[src/rtl/multi_debouncer.sv]
// N-channel pushbutton conditioner: 2-FF synchroniser, prescaled sliding-window
// majority vote with hysteresis, press/release pulses and a long-press flag.
module multi_debouncer #(
  parameter int unsigned N_CH       = 4,
  parameter int unsigned WIN        = 10,
  parameter int unsigned HI_TH      = 7,
  parameter int unsigned LO_TH      = 3,
  parameter int unsigned SAMPLE_DIV = 1,
  parameter int unsigned HOLD_TICKS = 500
) (
  input  logic            clk,
  input  logic            rst_n,
  input  logic [N_CH-1:0] button,
  output logic [N_CH-1:0] btn_level,
  output logic [N_CH-1:0] btn_rise,
  output logic [N_CH-1:0] btn_fall,
  output logic [N_CH-1:0] btn_held
);

  localparam int unsigned CW = $clog2(WIN + 1);
  localparam int unsigned DW = (SAMPLE_DIV > 1) ? $clog2(SAMPLE_DIV) : 1;
  localparam int unsigned HW = $clog2(HOLD_TICKS + 1);

  logic [N_CH-1:0] sync1_q, sync2_q;
  logic [DW-1:0]   div_q, div_d;
  logic            tick_c;

  // Shared sample-tick prescaler
  always_comb begin
    tick_c = (div_q == DW'(SAMPLE_DIV - 1));
    div_d  = tick_c ? '0 : div_q + DW'(1);
  end

  always_ff @(posedge clk or negedge rst_n) begin
    if (!rst_n) begin
      sync1_q <= '0;
      sync2_q <= '0;
      div_q   <= '0;
    end else begin
      sync1_q <= button;
      sync2_q <= sync1_q;
      div_q   <= div_d;
    end
  end

  for (genvar c = 0; c < N_CH; c++) begin : g_ch
    logic [WIN-1:0] win_q, win_d, win_n;
    logic [CW-1:0]  cnt_c;
    logic [HW-1:0]  hold_q, hold_d;
    logic           level_q, level_d;
    logic           rise_q, rise_d;
    logic           fall_q, fall_d;
    logic           held_q, held_d;

    // Window vote; the window is reloaded on a transition so the next flip needs a full run
    always_comb begin
      win_n = {win_q[WIN-2:0], sync2_q[c]};
      cnt_c = '0;
      for (int unsigned b = 0; b < WIN; b++) begin
        cnt_c = cnt_c + CW'(win_n[b]);
      end

      win_d   = win_q;
      level_d = level_q;
      rise_d  = 1'b0;
      fall_d  = 1'b0;
      if (tick_c) begin
        if (!level_q && (cnt_c >= CW'(HI_TH))) begin
          level_d = 1'b1;
          rise_d  = 1'b1;
          win_d   = '1;
        end else if (level_q && (cnt_c <= CW'(LO_TH))) begin
          level_d = 1'b0;
          fall_d  = 1'b1;
          win_d   = '0;
        end else begin
          win_d = win_n;
        end
      end

      // Hold time counts ticks after the rising tick, so it starts from zero on a press
      hold_d = hold_q;
      if (!level_d) begin
        hold_d = '0;
      end else if (tick_c && level_q && (hold_q != HW'(HOLD_TICKS))) begin
        hold_d = hold_q + HW'(1);
      end
      held_d = (hold_d == HW'(HOLD_TICKS));
    end

    always_ff @(posedge clk or negedge rst_n) begin
      if (!rst_n) begin
        win_q   <= '0;
        hold_q  <= '0;
        level_q <= 1'b0;
        rise_q  <= 1'b0;
        fall_q  <= 1'b0;
        held_q  <= 1'b0;
      end else begin
        win_q   <= win_d;
        hold_q  <= hold_d;
        level_q <= level_d;
        rise_q  <= rise_d;
        fall_q  <= fall_d;
        held_q  <= held_d;
      end
    end

    assign btn_level[c] = level_q;
    assign btn_rise[c]  = rise_q;
    assign btn_fall[c]  = fall_q;
    assign btn_held[c]  = held_q;
  end

endmodule

[config.mk]
export PLATFORM = asap7
export DESIGN_NAME = multi_debouncer
export DESIGN_NICKNAME = d
export VERILOG_FILES = /design/src/rtl/multi_debouncer.sv
export SDC_FILE = /design/constraint.sdc
export NUM_CORES = 1
export LEC_CHECK = 0
export ABC_AREA = 0
export BUFFER_PORTS_ARGS = -buffer_cell BUFx4_ASAP7_75t_R
export CAP_MARGIN = 0
export CORE_MARGIN = 1
export CORE_UTILIZATION = 50
export CORNER = TC
export DETAILED_ROUTE_END_ITERATION = 6
export PLACE_DENSITY_LB_ADDON = 0.25
export SYNTH_ARGS = -nofsm -noshare
export SYNTH_HDL_FRONTEND = slang
export SYNTH_SLANG_ARGS = --single-unit
[constraint.sdc]
# times in ps, capacitances in fF
create_clock -name clk -period 490 [get_ports clk]
set_input_delay 147 -clock clk [delete_from_list [all_inputs] [get_ports clk]]
set_output_delay 147 -clock clk [all_outputs]
set_load 1 [all_outputs]
# Yosys cells after proc, flatten, opt, wreduce, memory -nomap -nowiden
# Index checks and enable logic that the tools add are counted.
[word_totals]
reg_bits = 97
out_inout_bits = 16
elab_cells = 154
[classes]
n_addsub = 41
magnitude_cmp = 8
eq_ne = 8
mux = 49
bitwise_logic = 1
n_reduce_logical = 20
[op_table]
columns = ["cell", "n"]
rows = [
  ["9-bit 2-to-1 mux", 16],
  ["4-bit by 1-bit adder with 4-bit output", 24],
  ["9-bit by 1-bit adder with 9-bit output, second input constant", 4],
  ["9-bit == test, second input constant", 4],
  ["9-bit inequality test, second input constant", 4],
  ["1-bit 2-to-1 mux", 33],
  ["3-bit by 1-bit adder with 4-bit output", 4],
  ["4-bit by 3-bit >= comparator with 1-bit output, second input constant", 4],
  ["4-bit by 2-bit <= comparator with 1-bit output, second input constant", 4],
  ["1-bit logical AND", 16],
  ["2-bit by 1-bit adder with 3-bit output", 4],
  ["1-bit by 1-bit adder with 2-bit output", 4],
  ["1-bit zero test", 4],
  ["1-bit adder, second input constant", 1],
  ["1-bit NOT", 1],
]

# Logic depth before layout (Yosys ltp)
# Gate-level depths: netlist of run 1.
[logic_depth]
word_depth = 16
ltp_mapped = 10

# Worst setup path before layout of run 1
# Ideal clock, no wire load.
[synth_timing]
path_kind = "register to register"
start = "register g_ch[1].win_q[6]"
end = "register g_ch[1].held_q"
arrival_ps = 437.7
required_ps = 468.3
setup_slack_ps = 30.6
path_stages_with_launch = 11
n_path_buf = 0
synth_period_minus_slack_ps = 459.4
path_cell_list = "DFFASRHQNx1 -> FAx1 -> INVx1 -> FAx1 -> FAx1 -> OR3x1 -> AO21x1 -> AND2x2 -> INVx3 -> AND3x1 -> AND4x2"
[synth_via]
elab_chain_cells = 10
elab_cells_between_ends = 12
[synth_rtl]
columns = ["item", "line", "source"]
rows = [
  ["start: declaration", "47", "logic [WIN-1:0] win_q, win_d, win_n;"],
  ["start signal: assignment", "100", "win_q <= win_d;"],
  ["4-bit by 1-bit adder with 4-bit output * (3 in series)", "60", "cnt_c = cnt_c + CW'(win_n[b]);"],
  ["4-bit by 2-bit <= comparator with 1-bit output", "72", "end else if (level_q && (cnt_c <= CW'(LO_TH))) begin"],
  ["1-bit logical AND", "72", ""],
  ["1-bit 2-to-1 mux", "72", ""],
  ["1-bit 2-to-1 mux *", "68", "if (!level_q && (cnt_c >= CW'(HI_TH))) begin"],
  ["1-bit 2-to-1 mux *", "67", "if (tick_c) begin"],
  ["net g_ch[1].level_d", "50", "logic level_q, level_d;"],
  ["9-bit 2-to-1 mux *", "83", "if (!level_d) begin"],
  ["net g_ch[1].hold_d[4]", "49", "logic [HW-1:0] hold_q, hold_d;"],
  ["9-bit == test *", "88", "held_d = (hold_d == HW'(HOLD_TICKS));"],
  ["net g_ch[1].held_d", "53", "logic held_q, held_d;"],
  ["end signal: assignment", "105", "held_q <= held_d;"],
  ["end: declaration", "53", ""],
]
# The timed path passes the listed nets; every way through them passes the cells marked *.
# A chain may end at the register's enable or synchronous reset.

# Worst setup path in the final report of run 1
[layout_timing]
start = "register g_ch[1].win_q[0]"
end = "register g_ch[1].held_q"
[layout_via]
elab_chain_cells = 16
elab_cells_between_ends = 18
[layout_rtl]
columns = ["item", "line"]
rows = [
  ["1-bit by 1-bit adder with 2-bit output *", "60"],
  ["2-bit by 1-bit adder with 3-bit output *", "60"],
  ["3-bit by 1-bit adder with 4-bit output *", "60"],
  ["4-bit by 1-bit adder with 4-bit output * (6 in series)", "60"],
  ["4-bit by 2-bit <= comparator with 1-bit output", "72"],
  ["1-bit logical AND", "72"],
  ["1-bit 2-to-1 mux", "72"],
  ["1-bit 2-to-1 mux *", "68"],
  ["1-bit 2-to-1 mux *", "67"],
  ["net g_ch[1].level_d", "50"],
  ["9-bit 2-to-1 mux *", "83"],
  ["net g_ch[1].hold_d[4]", "49"],
  ["9-bit == test *", "88"],
  ["net g_ch[1].held_d", "53"],
]
# Marked as above.

==> metrics.csv, run 1 <==
metric;value;unit
Final Hold Viols;0;
first-pass iteration count of the detailed router;3;
Post-Route WL;943;um
Longest Clk Path Bufs;2;
Setup CP Type;reg -> reg;
clock sink total;96;
ys async rst share;100;%
reg2reg end;g_ch[1].held_q$_DFF_PN0_;
Slew Viols, Final;0;
Critical Path Sink;g_ch[1].held_q$_DFF_PN0_;
Buf+Inv Stages, Crit Path;3;
reg-to-reg setup timing slack;19;ps
worst reg2reg path depth;11;
top_reg_cell synth;DFFASRHQNx1;
layout net count;578;
Hold/Removal Path Class;reg -> reg;
Final TNS setup;0;ps
Worst Path Required;540;ps
Setup Viol. Count Final;0;
antenna fix cells;0;
Top delay family on crit path;adder cells;
placed cells;618;
adder-cell share of the synthesized area;7.36;%
Synth top cells by count;DFFASRHQNx1 (96), INVx1 (83), AO21x1 (30);
post-synthesis sequential area ratio;53.5;%
CTS tree;done;
global-route wire length before repair;1.62;mm
Post-DRT Antenna Nets;0;
Core Util, Final;58.7;%
critical-path maximum fanout;7;
largest net degree at the start of global routing;97;
Initial Util;51.6;%
CTS buffer count;9;
GR peak layer;M2;
M2 Use GR;14.8;%
GP Congestion;0.541;
Worst-Skew Late Latency;66;ps
main combinational cell family by area after synthesis;simple AND/OR/NAND/NOR gates;
outcome;completed;
GRT Resource Usage Total;6.72;%
hpwl dp;671;um
vias in the first global route;3741;
Critical Path Start;g_ch[1].win_q[0]$_DFF_PN0_;
DRC;0;
Yosys cell types;33;
CTS hold repair buffers;0;
Root Buffer;BUFx4;
Rel. slew slack;22.0;%
die span in y;13.7;um
max cap viols;0;
Synthesis Warnings;1;
grt M4 use;1.83;%
area delta synth->final;13.7;%
IO Count;22;
Hold Crit Depth;1;
Mapped Area;68.0;sq um
Cells after Synth;444;
Compound-Gate Fraction of Synth Area;10.9;%
startpoint types;flop;
critical-path cell list;INVx2, FAx1, FAx1, FAx1, BUFx3, OR3x1, AO21x1, AND2x2, INVx3, AND3x1, AND4x2;
f_max;2.13;GHz
post-synth top area share;53.5;%
Top cell by count, worst path;FAx1;
Die X-Extent;13.7;um
IO Port Bufs;21;
post-route insts no fill;641;
Tcrit/Tclk final;96.0;%
detailed-route wire length per cell;1.47;um
proportion of layout cells with a drive suffix above 1;21.4;%
most frequent cell after synthesis;DFFASRHQNx1;
CP max stage cell;FAx1;
Vias;3935;
core area;132;sq um
clk_skew;4.98;ps
die area;187;sq um
DRT iter0 DRCs;101;
H-tree Lvls;3;
simple-gate share of the synthesized area;17.2;%
syn_area_per_cell;0.153;sq um
Synth area leaders;DFFASRHQNx1 (54%), FAx1 (6.0%), INVx1 (5.3%);
FP Rows;42;
grt ovf;0;
post-synthesis xor/xnor area fraction;2.38;%
Worst-Margin Slew;250;ps
Worst setup EP type;flop;
Worst EP arrival;520;ps
DR vias/cell;6.14;
Reg-to-Reg Start;g_ch[1].win_q[0]$_DFF_PN0_;
M3 Usage GRT;13.7;%
CTS clk-pin slew, worst paths;29;ps
WP depth;11;
Yosys reg bits;96;
Tmin final;471;ps
Synth area leader;DFFASRHQNx1;
Largest stage delay, worst path;73;ps
==> logic make-up after synthesis <==
family,after synthesis
AO/OA/AOI/OAI,71
buffers and inverters,112
XOR/XNOR,10
flip-flops,96
AND/OR/NAND/NOR,127
other,1
adder cells (fa/ha/maj),27
==> timing repair <==
action | CTS | global route
setup endpoints to repair | 0 | 11
hold endpoints to repair | 0 | 0
setup buffers | 0 | 7
resized for setup | 0 | 1
==> worst min-delay path by stage <==
stage                         start                   end  slack [ps]
2_1_floorplan  sync1_q[0]$_DFF_PN0_  sync2_q[0]$_DFF_PN0_          47
3_3_place_gp   sync1_q[2]$_DFF_PN0_  sync2_q[2]$_DFF_PN0_          47
3_5_place_dp   sync1_q[2]$_DFF_PN0_  sync2_q[2]$_DFF_PN0_          48
4_1_cts        sync1_q[2]$_DFF_PN0_  sync2_q[2]$_DFF_PN0_          47
5_1_grt        sync1_q[0]$_DFF_PN0_  sync2_q[0]$_DFF_PN0_          49
6_report       sync1_q[2]$_DFF_PN0_  sync2_q[2]$_DFF_PN0_          47
==> placed cells by master (no fill, tap or decap), types with 6 or more instances in the layout <==
master,count
DFFASRHQNx1,96
INVx1,82
OA21x2,6
OR2x2,17
BUFx3,8
AND2x2,24
NOR2x1,7
BUFx4,30
FAx1,20
NAND2x1,17
OR5x1,8
TIEHIx1,96
OAI21x1,25
AND3x1,23
XOR2x2,6
AO21x1,30
MAJx2,7
OR3x1,17
==> registers in the layout (all words and copies together) (netlist names) <==
register,count
g_ch.fall_q,4
g_ch.held_q,4
g_ch.hold_q,36
g_ch.level_q,4
g_ch.rise_q,4
g_ch.win_q,36
sync1_q,4
sync2_q,4
==> metal layers <==
layer / share of wire (%) / vias to the layer above / wire length, um
M6: 0 / 0 / 0
M5: 2.7 / 0 / 25
M3: 52 / 137 / 493
M1: - / 1481 / -
M2: 39 / 2296 / 364
M4: 6.3 / 21 / 59
M7: 0 / - / 0
==> stage by stage <==
| step | area, sq um | setup slack, ps | hold slack (ps) |
|---|---|---|---|
| floorplan | 72.1 | 30.6 | 46.6 |
| global route | 77.3 | -0.543 | 49.2 |
| finish | 77.3 | 19.4 | 46.6 |
| CTS | 76.7 | 0.413 | 46.6 |
| detailed placement | 74.8 | 4.99 | 47.6 |
| global placement | 74.8 | 12.0 | 47.2 |
==> worst register-to-register path, stage by stage, from the launching register on <==
cell and delay, ps:
DFFASRHQNx1 72, INVx2 16, FAx1 59, FAx1 74, FAx1 56, BUFx3 28
OR3x1 27, AO21x1 21, AND2x2 24, INVx3 13, AND3x1 30, AND4x2 36
==> cell type report <==
| type | count | area, sq um |
|---|---|---|
| tie cells | 96 | 4.20 |
| clock buffers | 13 | 1.68 |
| well taps | 84 | 2.45 |
| clock inverters | 3 | 0.248 |
| multi-input cells | 235 | 25.7 |
| fillers | 726 | 54.3 |
| flip-flops and latches | 96 | 36.4 |
| repair buffers | 29 | 2.84 |
| inverters | 85 | 3.78 |
Power of run 1 is not shown: default switching activity piles up to over one toggle a cycle in this logic, so the estimate is an artifact.
==> run 2, diff against run 1 <==
--- a/config.mk
+++ b/config.mk
@@ -6,12 +6,12 @@
 export NUM_CORES = 1
 export LEC_CHECK = 0
 export ABC_AREA = 0
-export BUFFER_PORTS_ARGS = -buffer_cell BUFx4_ASAP7_75t_R
 export CAP_MARGIN = 0
 export CORE_MARGIN = 1
 export CORE_UTILIZATION = 50
 export CORNER = TC
 export DETAILED_ROUTE_END_ITERATION = 6
+export DONT_BUFFER_PORTS = 1
 export PLACE_DENSITY_LB_ADDON = 0.25
 export SYNTH_ARGS = -nofsm -noshare
 export SYNTH_HDL_FRONTEND = slang
==> constraint.sdc (replaced) <==
# times in ps, capacitances in fF
create_clock -name clk -period 395 [get_ports clk]
set_input_delay 118.5 -clock clk [delete_from_list [all_inputs] [get_ports clk]]
set_output_delay 118.5 -clock clk [all_outputs]
set_load 1 [all_outputs]
==> metrics.csv, run 2 (synthesis gave the netlist of run 1 again) <==
metric;value;unit;change
outcome;complete, but fails checks;;
failing checks;negative setup slack;;
first-pass iteration count of the detailed router;4;;+1
clk_skew;4.67;ps;-0.314 ps
f_max;2.15;GHz;+1.4%
Tmin final;464;ps;-6.45 ps
max cap viols;0;;unchanged
grt ovf;0;;unchanged
Core Util, Final;61.1;%;+2.4 points
Final Hold Viols;0;;unchanged
vias in the first global route;3899;;+4.2%
CTS clk-pin slew, worst paths;26;ps;-2 ps
Longest Clk Path Bufs;2;;unchanged
WL M3;551;um;+12%
GRT Resource Usage Total;7.31;%;+0.59 points
RSZ-0062 raised after global routing;yes;;
worst reg2reg path depth;11;;unchanged
die area;187;sq um;unchanged
routed wl M4;77;um;+31%
startpoint types;flop;;
FP Rows;42;;unchanged
area delta synth->final;18.3;%;
worst slack at placement;-78.9;ps;-83.9 ps
antenna fix cells;0;;unchanged
H-tree Lvls;3;;unchanged
core area;132;sq um;unchanged
hpwl dp;677;um;+0.85%
placed cells;618;;unchanged
layout net count;598;;+3.5%
clock sink total;96;;unchanged
Vias;4114;;+4.5%
largest net degree at the start of global routing;97;;unchanged
CTS tree;done;;
Slew Viols, Final;0;;unchanged
detailed-route wire length per cell;1.58;um;+7.7%
CTS buffer count;9;;unchanged
Worst EP arrival;512;ps;-8 ps
proportion of layout cells with a drive suffix above 1;27.2;%;+5.8 points
DRC;0;;unchanged
Die X-Extent;13.7;um;unchanged
Worst setup EP type;flop;;
Root Buffer;BUFx4;;
Post-DRT Antenna Nets;0;;unchanged
Worst-Skew Late Latency;66;ps;about the same
DRT iter0 DRCs;107;;+5.9%
Initial Util;51.6;%;unchanged
Setup Viol. Count Final;85;;+85
Hold/Removal Path Class;in -> async;;
global-route wire length before repair;1.75;mm;+8.0%
Tcrit/Tclk final;118;%;+21 points
multi-input logic area;27.1;sq um;+5.4%
biggest regs;g_ch.hold_q x36, g_ch.win_q x36;;
Post-Route WL;1.05;mm;+11%
final worst setup slack;-69.1;ps;-88.5 ps
Worst Path Required;443;ps;-96 ps
DR vias/cell;6.22;;+1.4%
Setup CP Type;reg -> reg;;
die span in y;13.7;um;unchanged
area taken by flip-flops and latches;36.4;sq um;unchanged
post-route insts no fill;661;;+3.1%
Rel. slew slack;51.1;%;+29 points
Filler cells;673;;-7.3%
IO Port Bufs;0;;-100%
GP Congestion;0.512;;-5.3%
IO Count;22;;unchanged
Routed M2 length;391;um;+7.4%
critical-path maximum fanout;3;;-4
Worst-Margin Slew;157;ps;-93.1 ps
most frequent cells in the layout;DFFASRHQNx1 (96), TIEHIx1 (96), INVx1 (71), BUFx3 (34), AO21x1 (30);;
-- run 2: per-stage QoR --
step           instance area [sq um]  setup TNS [ps]  hold WS (ps)
5_1_grt                         80.4           -4086          21.0
3_5_place_dp                    75.2           -3225          47.4
2_1_floorplan                   72.8           -1192          46.6
6_report                        80.4           -2386          28.1
4_1_cts                         79.7           -2319          25.0
3_3_place_gp                    75.2           -2834          47.1
-- run 2: final timing paths --
path	from	end	slack [ps]
worst min register to register	sync1_q[2]$_DFF_PN0_	sync2_q[2]$_DFF_PN0_	43
worst max register to register	g_ch[1].win_q[2]$_DFF_PN0_	g_ch[1].held_q$_DFF_PN0_	-69
worst max-delay path	g_ch[1].win_q[2]$_DFF_PN0_	g_ch[1].held_q$_DFF_PN0_	-69
min in group clk	button[1]	sync1_q[1]$_DFF_PN0_	34
worst min-delay path	rst_n	g_ch[1].win_q[7]$_DFF_PN0_	28
max in group asynchronous	rst_n	g_ch[0].held_q$_DFF_PN0_	316
-- run 2: repair_timing --
action,CTS,global route
setup buffers,14,6
resized for setup,25,4
cloned,7,1
hold buffers,0,0
pin swaps,34,15
setup endpoints to repair,88,88
-- run 2: worst max-delay path: stages, from the launching register on --
cell,delay (ps)
DFFASRHQNx1,64
INVx1,19
FAx1,64
FAx1,70
FAx1,58
BUFx3,29
OR3x1,27
AO21x1,20
AND2x2,23
INVx3,10
AND3x1,27
AND4x2,35
-- run 2: metal layers --
layer | track usage (%) | share of wire [%]
M2 | 16.3 | 37
M3 | 15.1 | 53
M4 | 1.89 | 7.4
M5 | 2.57 | 2.6
M6 | 0 | 0
M7 | 0 | 0
-- run 2: layout make-up --
| type | count | area share (%) |
|---|---|---|
| Clock buffer | 15 | 2.14 |
| Multi-Input combinational cell | 239 | 33.7 |
| Tap cell | 84 | 3.05 |
| Timing Repair Buffer | 45 | 5.60 |
| Clock inverter | 1 | 0.109 |
| Inverter | 85 | 4.91 |
| Sequential cell | 96 | 45.2 |
| Tie cell | 96 | 5.22 |
Power of run 2 is left out for the same reason.
==> run 3, diff against run 2 <==
--- a/config.mk
+++ b/config.mk
@@ -7,7 +7,7 @@
 export LEC_CHECK = 0
 export ABC_AREA = 0
 export CAP_MARGIN = 0
-export CORE_MARGIN = 1
+export CORE_MARGIN = 1.5
 export CORE_UTILIZATION = 50
 export CORNER = TC
 export DETAILED_ROUTE_END_ITERATION = 6
==> metrics.csv, run 3 (synthesis gave the netlist of run 1 again) <==
metric;value;unit;change
die area;215;sq um;+15%
Worst-Skew Late Latency;67;ps;about the same
core area;132;sq um;unchanged
Slew Viols, Final;0;;unchanged
critical-path maximum fanout;4;;+1
first-pass iteration count of the detailed router;4;;unchanged
most frequent cells in the layout;DFFASRHQNx1 (96), TIEHIx1 (96), INVx1 (73), AO21x1 (30), BUFx3 (27);;
Vias;4061;;-1.3%
proportion of layout cells with a drive suffix above 1;26.1;%;-1.1 points
Worst Path Required;444;ps;about the same
Worst-Margin Slew;129;ps;-27.4 ps
Post-DRT Antenna Nets;0;;unchanged
CTS hold repair buffers;0;;unchanged
Placement Cell Area;75.5;sq um;+0.50%
f_max;2.18;GHz;+1.4%
Worst setup EP type;flop;;
Longest Clk Path Bufs;2;;unchanged
Tcrit/Tclk final;116;%;-1.6 points
CTS buffer count;9;;unchanged
GP Congestion;0.505;;-1.4%
clk_skew;5.45;ps;+0.786 ps
Setup CP Type;reg -> reg;;
max cap viols;0;;unchanged
Post-Route WL;1.02;mm;-2.4%
vias in the first global route;3837;;-1.6%
DR vias/cell;6.20;;-0.38%
global-route wire length before repair;1.75;mm;+0.23%
Final Hold Slack;26.4;ps;-1.72 ps
grt ovf;0;;unchanged
multi-input logic area;26.9;sq um;-0.75%
Setup Viol. Count Final;82;;-3.5%
area taken by flip-flops and latches;36.4;sq um;unchanged
Reg-to-Reg Start;g_ch[1].win_q[0]$_DFF_PN0_;;
Final Hold Viols;0;;unchanged
IO Port Bufs;0;;unchanged
Die X-Extent;14.7;um;+7.3%
failing checks;negative setup slack;;
clock sink total;96;;unchanged
area delta synth->final;17.7;%;
antenna fix cells;0;;unchanged
reg2reg end;g_ch[1].held_q$_DFF_PN0_;;
CTS tree;done;;
Hold/Removal Path Class;in -> async;;
Filler cells;674;;+0.15%
Worst EP arrival;507;ps;-5 ps
hpwl dp;693;um;+2.3%
Initial Util;51.6;%;unchanged
final worst setup slack;-62.8;ps;+6.30 ps
Final TNS setup;-2121;ps;+265 ps
Critical Path Start;g_ch[1].win_q[0]$_DFF_PN0_;;
DRC;0;;unchanged
outcome;complete, but fails checks;;
biggest regs;g_ch.hold_q x36, g_ch.win_q x36;;
fin area;80.0;sq um;-0.54%
FP Rows;42;;unchanged
Tmin final;458;ps;-6.30 ps
GRT Resource Usage Total;6.19;%;-1.1 points
die span in y;14.7;um;+7.3%
detailed-route wire length per cell;1.56;um;-1.5%
CTS clk-pin slew, worst paths;27;ps;about the same
worst reg2reg path depth;11;;unchanged
IO Count;22;;unchanged
H-tree Lvls;3;;unchanged
largest net degree at the start of global routing;97;;unchanged
Core Util, Final;60.8;%;-0.33 points
Rel. slew slack;59.6;%;+8.6 points
layout net count;592;;-1.0%
RSZ-0062 raised after global routing;yes;;
DRT iter0 DRCs;113;;+5.6%
startpoint types;flop;;
Root Buffer;BUFx4;;
reg-to-reg setup timing slack;-63;ps;+6 ps
run 3: cell count changes in the layout (fill, tap and decap cells not counted), sizes merged:
cell | previous run | this run
BUF | 60 | 53
INV | 86 | 88
AND3 | 26 | 25
run 3: stage by stage:
step | setup WS [ps] | cells
after floorplan | -64.3 | 539
after global placement | -66.9 | 621
after detailed placement | -79.8 | 621
after CTS | -64.7 | 655
after global routing | -85.2 | 655
final | -62.8 | 655
run 3: final cells by class:
| class | count | area share (%) |
|---|---|---|
| tie cells | 96 | 5.25 |
| clock buffers | 13 | 2.13 |
| clock inverters | 3 | 0.292 |
| flip-flops and latches | 96 | 45.5 |
| well taps | 84 | 3.06 |
| multi-input cells | 238 | 33.7 |
| repair buffers | 40 | 5.23 |
| inverters | 85 | 4.88 |
run 3: worst max path at each step:
stage                               endpoint  slack, ps
detailed placement  g_ch[1].held_q$_DFF_PN0_        -80
global route        g_ch[1].held_q$_DFF_PN0_        -85
CTS                 g_ch[1].held_q$_DFF_PN0_        -65
floorplan           g_ch[1].held_q$_DFF_PN0_        -64
global placement    g_ch[1].held_q$_DFF_PN0_        -67
finish              g_ch[1].held_q$_DFF_PN0_        -63
run 3: metal layers:
layer / up-vias / routed length, um / GRT usage [%]
M1: 1514 / - / -
M2: 2365 / 386 / 14.0
M3: 163 / 535 / 12.5
M4: 19 / 77 / 2.06
M5: 0 / 22 / 1.83
M6: 0 / 0 / 0
M7: - / 0 / 0
run 3: timing repair:
| item | 4_1_cts | 5_1_grt |
|---|---|---|
| setup endpoints to repair | 88 | 87 |
| setup buffers | 10 | 0 |
| pin swaps | 30 | 9 |
| resized for setup | 22 | 4 |
| gates cloned | 8 | 0 |
run 3: worst max-delay path, cell delays in order, from the launching register on:
cell and delay [ps]:
DFFASRHQNx1 65, INVx1 19, FAx1 60, FAx1 73, FAx1 56, BUFx3 28
OR3x1 27, AO21x1 20, AND2x2 23, INVx3 10, AND3x1 27, AND4x2 33
Power of run 3 is left out for the same reason.
